$ cat src/rtl/mips_multicycle_control.sv
// Multicycle MIPS-32 subset control unit.
// Moore FSM: outputs decode from the current state only, except AluOP in EXECUTE,
// which follows Func. Reset forces FETCH-valued outputs with every write enable low.
module mips_multicycle_control (
  input  logic       CLK,
  input  logic       Reset,
  input  logic [5:0] OP,
  input  logic [5:0] Func,
  output logic       IorD,
  output logic       MemWrite,
  output logic       IRWrite,
  output logic       RegDst,
  output logic       MemtoReg,
  output logic       RegWrite,
  output logic       ALUSrcA,
  output logic [1:0] ALUSrcB,
  output logic       PCSrc,
  output logic       Branch,
  output logic       PCWrite,
  output logic [2:0] AluOP,
  output logic       jump
);

  localparam logic [5:0] OpRtype = 6'b000000;
  localparam logic [5:0] OpLw    = 6'b100011;
  localparam logic [5:0] OpSw    = 6'b101011;
  localparam logic [5:0] OpBeq   = 6'b000100;
  localparam logic [5:0] OpAddi  = 6'b001000;
  localparam logic [5:0] OpJ     = 6'b000010;

  localparam logic [2:0] AluAdd = 3'b010;
  localparam logic [2:0] AluSub = 3'b110;
  localparam logic [2:0] AluAnd = 3'b000;
  localparam logic [2:0] AluOr  = 3'b001;
  localparam logic [2:0] AluSlt = 3'b111;

  typedef enum logic [3:0] {
    StFetch, StDecode, StMemAdr, StMemRd, StMemWb, StMemWr,
    StExecute, StAluWb, StBeqEx, StAddiEx, StAddiWb, StJex
  } state_t;

  state_t state_q;
  state_t state_out;

  // State register and next-state decode; OP is consulted only in DECODE and MEMADR.
  always_ff @(posedge CLK) begin
    if (Reset) begin
      state_q <= StFetch;
    end else begin
      unique case (state_q)
        StFetch:  state_q <= StDecode;
        StDecode: begin
          case (OP)
            OpLw, OpSw: state_q <= StMemAdr;
            OpRtype:    state_q <= StExecute;
            OpBeq:      state_q <= StBeqEx;
            OpAddi:     state_q <= StAddiEx;
            OpJ:        state_q <= StJex;
            default:    state_q <= StFetch;  // unsupported opcode acts as a no-op
          endcase
        end
        StMemAdr:  state_q <= (OP == OpSw) ? StMemWr : StMemRd;
        StMemRd:   state_q <= StMemWb;
        StMemWb:   state_q <= StFetch;
        StMemWr:   state_q <= StFetch;
        StExecute: state_q <= StAluWb;
        StAluWb:   state_q <= StFetch;
        StBeqEx:   state_q <= StFetch;
        StAddiEx:  state_q <= StAddiWb;
        StAddiWb:  state_q <= StFetch;
        StJex:     state_q <= StFetch;
        default:   state_q <= StFetch;
      endcase
    end
  end

  // While Reset is high the outputs show FETCH values regardless of the stored state.
  assign state_out = Reset ? StFetch : state_q;

  // Output decode from the state, with write enables masked during reset.
  always_comb begin
    IorD     = 1'b0;
    MemWrite = 1'b0;
    IRWrite  = 1'b0;
    RegDst   = 1'b0;
    MemtoReg = 1'b0;
    RegWrite = 1'b0;
    ALUSrcA  = 1'b0;
    ALUSrcB  = 2'b00;
    PCSrc    = 1'b0;
    Branch   = 1'b0;
    PCWrite  = 1'b0;
    AluOP    = AluAdd;
    jump     = 1'b0;
    unique case (state_out)
      StFetch: begin
        IRWrite = 1'b1;
        PCWrite = 1'b1;
        ALUSrcB = 2'b01;
      end
      StDecode: ALUSrcB = 2'b11;  // branch target precomputed into ALUOut
      StMemAdr: begin
        ALUSrcA = 1'b1;
        ALUSrcB = 2'b10;
      end
      StMemRd: IorD = 1'b1;
      StMemWb: begin
        RegWrite = 1'b1;
        MemtoReg = 1'b1;
      end
      StMemWr: begin
        IorD     = 1'b1;
        MemWrite = 1'b1;
      end
      StExecute: begin
        ALUSrcA = 1'b1;
        case (Func)
          6'b100010: AluOP = AluSub;
          6'b100100: AluOP = AluAnd;
          6'b100101: AluOP = AluOr;
          6'b101010: AluOP = AluSlt;
          default:   AluOP = AluAdd;
        endcase
      end
      StAluWb: begin
        RegWrite = 1'b1;
        RegDst   = 1'b1;
      end
      StBeqEx: begin
        ALUSrcA = 1'b1;
        AluOP   = AluSub;
        PCSrc   = 1'b1;
        Branch  = 1'b1;
      end
      StAddiEx: begin
        ALUSrcA = 1'b1;
        ALUSrcB = 2'b10;
      end
      StAddiWb: RegWrite = 1'b1;
      StJex: begin
        jump    = 1'b1;
        PCWrite = 1'b1;
      end
      default: ;
    endcase
    if (Reset) begin
      MemWrite = 1'b0;
      IRWrite  = 1'b0;
      RegWrite = 1'b0;
      PCWrite  = 1'b0;
      Branch   = 1'b0;
    end
  end

endmodule

$ cat config.mk
export PLATFORM = ihp-sg13g2
export DESIGN_NAME = mips_multicycle_control
export DESIGN_NICKNAME = d
export VERILOG_FILES = /design/src/rtl/mips_multicycle_control.sv
export SDC_FILE = /design/constraint.sdc
export NUM_CORES = 1
export LEC_CHECK = 0
export BUFFER_PORTS_ARGS = -buffer_cell sg13g2_buf_2
export CAP_MARGIN = 5
export CORE_AREA = 25 25 88 91
export DETAILED_ROUTE_END_ITERATION = 8
export DIE_AREA = 0 0 113 116
export PLACE_DENSITY = 0.45
export SYNTH_ARGS = -nofsm -noshare
export SYNTH_HDL_FRONTEND = slang
export SYNTH_SLANG_ARGS = --single-unit
$ cat constraint.sdc
create_clock -name CLK -period 1.2 [get_ports CLK]
set_input_delay 0.18 -clock CLK [delete_from_list [all_inputs] [get_ports CLK]]
set_output_delay 0.18 -clock CLK [all_outputs]
set_load 0.02 [all_outputs]
== Yosys cells after proc, flatten, opt, wreduce, memory -nomap -nowiden ==
Cells that the tools add are included.

* Memory bits (writable): 0
* Output and inout port bits: 16
* Memories: 0
* ROM bits: 0
* Bits of input ports: 14
* Register bits: 4
* Latch bits: 0
* Logic and storage cells: 57

* $lt $le $gt $ge: 0
* Bitwise gates (word level): 0
* $add $sub $neg: 0
* Div/mod/pow operators: 0
* Reductions and logical operators: 9
* Equality and inequality tests: 25
* Muxes and demuxes: 22
* Shift-type cells: 0
* Multiply operators: 0

{| class="wikitable"
|+ Operators by type and width
! operator !! count
|-
| $eq A6 B6 Y1 const B || 6
|-
| $pmux W4 S6 || 1
|-
| $eq A4 B3 Y1 const B || 5
|-
| $eq A4 B4 Y1 const B || 5
|-
| $pmux W4 S5 || 1
|-
| $eq A4 B2 Y1 const B || 4
|-
| $mux W1 || 15
|-
| $pmux W3 S4 || 1
|-
| $eq A4 B1 Y1 const B || 2
|-
| $logic_not A4 Y1 || 2
|-
| $reduce_or A2 Y1 || 4
|-
| $eq A6 B2 Y1 const B || 1
|-
| $eq A6 B3 Y1 const B || 1
|-
| $eq A6 B4 Y1 const B || 1
|-
| $logic_not A6 Y1 || 1
|-
| $pmux W2 S3 || 1
|-
| $pmux W3 S2 || 1
|-
| $mux W4 || 1
|-
| $reduce_or A4 Y1 || 1
|-
| $mux W3 || 1
|-
| $reduce_or A3 Y1 || 1
|}

== Longest topological paths before layout ==
Gate-level depths: netlist of run 1.

* Depth after elaboration: 5
* Gate-level depth with buffers: 5
* Mapped depth without buffers: 4

== Least setup slack after synthesis of run 1 ==
No wires, ideal clock.

* Kind: register to output
* From: register state_q[2]
* To: output AluOP[2]
* Cell stages (with the launch flop): 6
* Required time: 1020 ps
* Setup slack: 142 ps
* Arrival: 878 ps
* Buffers on the path: 1
* Cells stage by stage: dfrbpq_1 buf_4 inv_1 nand2_1 nor3_1 a21o_1

* Cells in the longest elaborated chain, start to end: 3
* Elaborated cells on any way between the ends: 4
* Classes of those cells: 2 x eq/ne; 2 x mux

{| class="wikitable"
|+ Ends and longest elaborated chain
! what !! RTL line !! RTL
|-
| start: declaration || 42 || <nowiki>state_t state_q;</nowiki>
|-
| start signal: assignment || 48 || <nowiki>state_q <= StFetch;</nowiki>
|-
| start signal: assignment || 51 || <nowiki>StFetch: state_q <= StDecode;</nowiki>
|-
| start signal: assignment || 54 || <nowiki>OpLw, OpSw: state_q <= StMemAdr;</nowiki>
|-
| $mux W4 * || 78 || <nowiki>assign state_out = Reset ? StFetch : state_q;</nowiki>
|-
| $eq A4 B4 Y1 / $eq A4 B3 Y1 (equally long branches) || 95 || <nowiki>unique case (state_out)</nowiki>
|-
| $pmux W3 S2 * || 95 ||
|-
| end: declaration || 20 || <nowiki>output logic [2:0] AluOP,</nowiki>
|}

Mark *: on every way between the ends. The rest lies on a longest branch, timed or not.

== Final worst setup path of run 1 ==
* From: register state_q[3]
* To: output AluOP[0]

Same word-level chain as after synthesis.

==> flow_summary.ini, run 1 <==
[power_and_ir_drop]
p_switching_w = 0.0000889
ir_drop_uv = 1630
clkPwrFrac_pct = 25.9
p_per_area_mw_per_mm2 = 291
p_int_w = 0.000269
p_seq_share_pct = 53.0
swShare_pct = 24.8
power_leakage_nw = 176
power.share.combinational_pct = 21.2

[global_routing]
antenna_found_initial = 0
grt_overflow = 0
first_global_vias = 687
grt_pass1_wl_um = 4230
grt_max_degree = 9
gr-usage-all-layers_pct = 3.07

[synthesis]
ys_seq_area_share_pct = 20.5
yosysWarnings = 1
ys_types = 25
synth_area_per_cell_sq_um = 12.1
synth.area.top_cells = dfrbpq_1 21%, nor2_1 9.1%, nor3_1 8.6%
synth_area_leader_cell = dfrbpq_1
syn_inst = 79
synth-seq-cells = 4
synth_top_area_share_pct = 20.5
syn_area_sq_um = 954
synth_flop_cell = dfrbpq_1

[cts]
cts_tree = built
cts_made_buffers = 3
clock_path_buffers = 2
clkTransAtPathRegs_ns = 0.04
hold_buffers = 0
clkSinkCount = 4
htreeDepth = 1
cts-root-buf = buf_2
insertion_delay_ns = 0.15

[sta]
rsz0062_at_grt = true
finalHoldViolations = 0
tns_ns = 0
drv_fanout = 0
slew_violations = 0
clock_skew_ns = 0.0119
max_freq_ghz = 0.909
slew_headroom_pct = 91.0
hold_ws_ns = 0.271
worst_slew_pin_slew_ns = 0.225
period_share_pct = 91.6
setup_viol = 0
finalCriticalPeriod_ns = 1.10

[drt]
vias = 623
wl_um = 2740
drtPass1Iterations = 4
wl_per_cell_um = 24.0
vias_per_cell = 5.46
postRouteAntennaNets = 0
dr.first_iter.drc_count = 64
drc = 0

[placement]
placed_cells = 111
io_buffers = 29
gp_congestion = 0.528
dp_hpwl_um = 2340

[worst_setup_path]
worstSetupEndpointType = primary output
path_class = flip-flop to primary output
critical_path_arrival_ns = 0.92
critPathMaxFanout = 5
worstPathRequired_ns = 1.02
startpoint_type = flip-flop

[cells_and_area]
num-nets-final = 130
top_register = state_q
areaGrowthSynthToFinish_pct = 28.9
finish.utilization_pct = 30.7
diodes = 0
drive_gt1_share_pct = 37.7
stdcell_count = 114
largest_register_ffs = 4
reg_top3 = state_q (4)

[floorplan]
core-area_sq_mm = 0.00401
nWellTaps = 0
fp.dieArea_sq_mm = 0.0131
die_h_um = 116
die_x_um = 113
rows = 17
start_util_pct = 23.8
io_pins = 30

[status]
run_status = finished clean

[run]
cap_viol_max_count = 0

[hold_path]
hp-class = primary input to flip-flop
==> repair_timing <==
action                     in CTS  in global routing
gates resized for setup         0                  6
setup endpoints to repair       0                  8
setup buffers                   0                  0
==> per-stage QoR <==
step	total power, W	worst slack [ns]	instance area (sq um)
final	0.000358	0.100	1230
after global routing	0.000380	-0.0110	1230
after CTS	0.000359	0.0472	1210
after detailed placement	0.000265	0.218	1190
after global placement	0.000265	0.206	1190
after floorplan	0.000232	0.142	976
==> synth_stat cells (3+ instances only) <==
library cell  number
o21ai_1            4
or2_1              4
nor2_1            12
nand2b_2           3
nor3_1             9
dfrbpq_1           4
a22oi_1            3
nor2b_1            5
nand2_1            5
inv_1              5
==> cell type report <==
cell class,instances,area [sq um]
fillers,291,2780
multi-input cells,64,642
repair buffers,34,303
flip-flops and latches,4,201
tie cells,4,29.0
clock buffers,3,27.2
inverters,5,27.2
==> kinds of logic (layout without fill, tap and decap cells) <==
family	Yosys count	after routing	share of synthesized area, %
buffers and inverters	10	42	12.2
xor gates and xnor gates	2	2	3.04
and+or+nand+nor	49	49	48.7
AOI/OAI and AO/OA	13	13	14.8
DFF	4	4	20.5
other	1	4	0.761
==> worst paths after layout <==
kind / start / end / slack [ns] / cells after the start
hold reg to reg: state_q[0]$_SDFF_PP0_ / state_q[0]$_SDFF_PP0_ / 0.32 / 1
setup reg to reg: state_q[0]$_SDFF_PP0_ / state_q[1]$_SDFF_PP0_ / 0.37 / 5
hold / removal: OP[0] / state_q[2]$_SDFF_PP0_ / 0.27 / 3
setup / recovery: state_q[3]$_SDFF_PP0_ / AluOP[0] / 0.10 / 4
==> cell usage in the layout, fill, tap and decap left out, types with 4 or more instances in the layout <==
master	n
buf_2	34
nor2_1	12
nor3_1	8
inv_1	5
nand2_1	5
nor2b_1	5
or2_1	4
o21ai_1	4
tiehi	4
==> power by group through the flow <==
stage,sequential (W),combinational [W],clock [W]
after floorplan,0.000189,0.0000430,0
after global placement,0.000190,0.0000748,0
after detailed placement,0.000190,0.0000748,0
after CTS,0.000188,0.0000751,0.0000954
after global routing,0.000190,0.0000851,0.000105
final,0.000190,0.0000759,0.0000926
==> worst max-delay path: stages (launching register included) <==
cell and delay, ns:
dfrbpq_1 0.22, nand2b_2 0.16, nor4_2 0.14, nor2b_1 0.14
buf_2 0.11
==> metal layers <==
layer,wire length [um],vias up,track usage (%)
Metal3,1160,4,4.59
Metal1,-,338,-
Metal2,1560,281,8.02
Metal4,16,0,0
Metal5,0,-,0
Power figures use the tool's default switching activity.
==> run 2: changes to the inputs <==
--- a/config.mk
+++ b/config.mk
@@ -10,7 +10,8 @@
 export CORE_AREA = 25 25 88 91
 export DETAILED_ROUTE_END_ITERATION = 8
 export DIE_AREA = 0 0 113 116
-export PLACE_DENSITY = 0.45
+export MAX_ROUTING_LAYER = Metal4
+export PLACE_DENSITY_LB_ADDON = 0.25
 export SYNTH_ARGS = -nofsm -noshare
 export SYNTH_HDL_FRONTEND = slang
 export SYNTH_SLANG_ARGS = --single-unit
==> flow_summary.ini, run 2 (synthesized netlist as in run 1, its figures left out) <==
[floorplan]
fp.dieArea_sq_mm = 0.0131
rows = 17
io_pins = 30
core-area_sq_mm = 0.00401
nWellTaps = 0
start_util_pct = 23.8
die_x_um = 113
die_h_um = 116

[cts]
clkTransAtPathRegs_ns = 0.03
cts_made_buffers = 3
clkSinkCount = 4
htreeDepth = 1
cts-root-buf = buf_2
hold_buffers = 0
cts_tree = built
insertion_delay_ns = 0.14
clock_path_buffers = 2

[worst_setup_path]
worstPathRequired_ns = 1.02
rr_startpoint = state_q[0]$_SDFF_PP0_
startpoint_type = flip-flop
critPathMaxFanout = 7
worstSetupEndpointType = primary output
critical_path_arrival_ns = 0.91
rrSetupSlack_ns = 0.35
r2r-end = state_q[1]$_SDFF_PP0_
reg2regPathDepth = 5
path_class = flip-flop to primary output

[placement]
dp_hpwl_um = 2340
gp_congestion = 0.664
io_buffers = 29
placed_cell_area_sq_mm = 0.00119

[drt]
wl_metal4_um = 56
postRouteAntennaNets = 0
wl_um = 2680
wl_metal2_um = 1510
dr.first_iter.drc_count = 26
drc = 0
wl_per_cell_um = 22.9
wl_metal3_um = 1110
vias = 624
vias_per_cell = 5.33
drtPass1Iterations = 4

[global_routing]
grt_pass1_wl_um = 4060
grt_overflow = 0
gr-usage-all-layers_pct = 3.98
grt_max_degree = 9
antenna_found_initial = 0
first_global_vias = 676

[run]
cap_viol_max_count = 0

[sta]
finalHoldViolations = 0
rsz0062_at_grt = false
clock_skew_ns = 0.00130
setup_viol = 0
tns_ns = 0
slew_headroom_pct = 92.0
period_share_pct = 90.6
slew_violations = 0
worst_slew_pin_slew_ns = 0.201
finalCriticalPeriod_ns = 1.09
max_freq_ghz = 0.920
drv_fanout = 0

[hold_path]
hold_depth = 3
min_from = OP[3]
hold_path_end = state_q[2]$_SDFF_PP0_
hp-class = primary input to flip-flop

[power_and_ir_drop]
power_leakage_nw = 172
p_per_area_mw_per_mm2 = 278
ir_drop_uv = 1630
finalPower_w = 0.000347

[cells_and_area]
largest_register_ffs = 4
mostFrequentLayoutCell = buf_2
areaGrowthSynthToFinish_pct = 30.6
num-nets-final = 133
top_register = state_q
reg_top3 = state_q (4)
postLayoutCellArea_sq_mm = 0.00125
layout_common_cells = 32 x buf_2, 12 x nor2_1, 8 x nor3_1, 8 x buf_1
diodes = 0
drive_gt1_share_pct = 34.2

[status]
run_status = finished clean
==> run 2: per-stage QoR <==
| step | utilization, % | hold slack (ns) | worst slack [ns] | std cells |
|---|---|---|---|---|
| after floorplan | - | 0.301 | 0.142 | 82 |
| after global placement | 29.8 | 0.398 | 0.208 | 112 |
| after detailed placement | 29.8 | 0.402 | 0.193 | 112 |
| after CTS | 30.5 | 0.300 | 0.0396 | 115 |
| after global routing | 31.1 | 0.315 | 0.00247 | 117 |
| final | 31.1 | 0.297 | 0.113 | 117 |
==> run 2: layout make-up <==
type                       count  area [sq um]
tie                            4          29.0
clock buffer                   3          27.2
multi-input combinational     64           642
inverter                       5          27.2
timing repair buffer          37           321
sequential                     4           200
fill                         300          2760
==> run 2: worst max-delay path by stage <==
stage | from | to | slack [ns] | cells past startpoint
after CTS | state_q[3]$_SDFF_PP0_ | AluOP[0] | 0.04 | 4
after global routing | state_q[0]$_SDFF_PP0_ | ALUSrcB[1] | 0.002 | 6
after floorplan | state_q[2]$_SDFF_PP0_ | AluOP[2] | 0.14 | 5
final | state_q[2]$_SDFF_PP0_ | IorD | 0.11 | 4
after detailed placement | state_q[3]$_SDFF_PP0_ | AluOP[2] | 0.19 | 4
after global placement | state_q[3]$_SDFF_PP0_ | AluOP[0] | 0.21 | 4
==> run 2: critical path, stage by stage (launching register included) <==
cell      delay, ns
dfrbpq_1       0.25
buf_1          0.17
xor2_1         0.13
and3_1         0.12
buf_2          0.10
==> run 2: power by group <==
part           switching (W)  internal, W
registers         0.00000306     0.000185
clock network      0.0000331    0.0000487
logic              0.0000418    0.0000349
total              0.0000779     0.000269
==> run 2: what timing repair did <==
item / 4_1_cts / 5_1_grt
gates resized for setup: 0 / 3
setup endpoints to repair: 0 / 4
setup buffers: 0 / 2
==> run 2: per-layer routing <==
metal   track usage, %  part of all wire (%)
Metal2            7.17                    57
Metal3            4.62                    41
Metal4               0                   2.1
Metal5               -                     0
==> run 3: changes to the inputs <==
--- a/config.mk
+++ b/config.mk
@@ -5,11 +5,11 @@
 export SDC_FILE = /design/constraint.sdc
 export NUM_CORES = 1
 export LEC_CHECK = 0
-export BUFFER_PORTS_ARGS = -buffer_cell sg13g2_buf_2
 export CAP_MARGIN = 5
 export CORE_AREA = 25 25 88 91
 export DETAILED_ROUTE_END_ITERATION = 8
 export DIE_AREA = 0 0 113 116
+export DONT_BUFFER_PORTS = 1
 export MAX_ROUTING_LAYER = Metal4
 export PLACE_DENSITY_LB_ADDON = 0.25
 export SYNTH_ARGS = -nofsm -noshare
==> flow_summary.ini, run 3 (synthesized netlist as in run 1, its figures left out) <==
[drt]
vias = 550
wl_metal2_um = 1360
wl_metal3_um = 1070
wl_um = 2470
drc = 0
dr.first_iter.drc_count = 53
wl_per_cell_um = 27.5
postRouteAntennaNets = 0
vias_per_cell = 6.11
drtPass1Iterations = 4
wl_metal4_um = 48

[floorplan]
fp.dieArea_sq_mm = 0.0131
rows = 17
core-area_sq_mm = 0.00401
die_h_um = 116
io_pins = 30
nWellTaps = 0
die_x_um = 113
start_util_pct = 23.8

[status]
run_status = finished clean

[cells_and_area]
areaGrowthSynthToFinish_pct = 4.75
layout_common_cells = 10 x nor2_1, 9 x nor3_1, 9 x buf_1
top_register = state_q
drive_gt1_share_pct = 13.3
mostFrequentLayoutCell = nor2_1
largest_register_ffs = 4
num-nets-final = 106
diodes = 0
postLayoutCellArea_sq_um = 1000
fillCellCount = 290
reg_top3 = state_q (4)

[sta]
finalHoldViolations = 0
hold_ws_ns = 0.180
slew_violations = 0
slew_headroom_pct = 91.2
clock_skew_ns = 0.00689
worst_slew_pin_slew_ns = 0.220
tns_ns = 0
drv_fanout = 0
setup_viol = 0
finalCriticalPeriod_ns = 1.11
max_freq_ghz = 0.901
period_share_pct = 92.5

[worst_setup_path]
startpoint_type = flip-flop
path_class = flip-flop to primary output
worstSetupEndpointType = primary output
reg2regPathDepth = 4
critPathMaxFanout = 6
worstPathRequired_ns = 1.02
critical_path_arrival_ns = 0.93

[global_routing]
gr-usage-all-layers_pct = 3.74
antenna_found_initial = 0
grt_pass1_wl_um = 3690
grt_overflow = 0
grt_max_degree = 14
first_global_vias = 565

[cts]
cts-root-buf = buf_2
insertion_delay_ns = 0.14
clkSinkCount = 4
clock_path_buffers = 2
cts_tree = built
htreeDepth = 1
cts_made_buffers = 3
clkTransAtPathRegs_ns = 0.04
cts_setup_buffers = 0

[hold_path]
hp-class = primary input to flip-flop
hold_depth = 3

[run]
cap_viol_max_count = 0

[placement]
gp_congestion = 0.629
placed_cell_area_sq_um = 960
dp_hpwl_um = 2190
io_buffers = 0

[power_and_ir_drop]
power_leakage_nw = 189
ir_drop_uv = 1320
p_per_area_mw_per_mm2 = 323
-- run 3: changes by cell type in the layout (fill, tap and decap cells not counted), sizes merged --
cell | previous run | this run
buf | 40 | 13
-- run 3: worst max-delay path, stage by stage (launching register included) --
cell	delay, ns
dfrbpq_1	0.25
nand2b_2	0.12
nor4_2	0.20
a21o_1	0.22
-- run 3: repair_timing --
item	in CTS	in global routing
resized for setup	0	4
setup endpoints to repair	0	3
hold buffers	0	0
-- run 3: final timing paths --
check,slack (ns),end,start
worst max-delay path,0.09,AluOP[2],state_q[2]$_SDFF_PP0_
worst min-delay path,0.18,state_q[3]$_SDFF_PP0_,Reset
worst max register to register,0.38,state_q[1]$_SDFF_PP0_,state_q[1]$_SDFF_PP0_
worst min register to register,0.42,state_q[2]$_SDFF_PP0_,state_q[2]$_SDFF_PP0_
-- run 3: through the flow --
step / cells / setup slack, ns / util [%] / power (W)
after detailed placement: 87 / 0.220 / 23.9 / 0.000240
final: 90 / 0.0896 / 24.9 / 0.000323
after CTS: 90 / 0.0573 / 24.6 / 0.000326
after global placement: 87 / 0.191 / 23.9 / 0.000239
after floorplan: 82 / 0.142 / - / 0.000232
after global routing: 90 / -0.0000184 / 24.9 / 0.000343
-- run 3: final cells by class --
cell class	instances	area [sq um]	area share, %
Multi-Input combinational cell	64	646	64.6
Clock buffer	3	27.2	2.72
Sequential cell	4	196	19.6
Timing Repair Buffer	10	74.4	7.44
Inverter	5	27.2	2.72
Tie cell	4	29.0	2.90
-- run 3: power by group --
part | total, W | switching, W | internal [W]
Clock | 0.0000850 | 0.0000360 | 0.0000488
Sequential | 0.000188 | 0.00000358 | 0.000184
Combinational | 0.0000501 | 0.0000297 | 0.0000204
-- run 3: per-layer routing --
metal | track usage [%] | up-vias | part of all wire, %
Metal5 | - | - | 0
Metal4 | 0 | 0 | 1.9
Metal3 | 4.28 | 11 | 43
Metal2 | 6.79 | 246 | 55
Metal1 | - | 293 | -
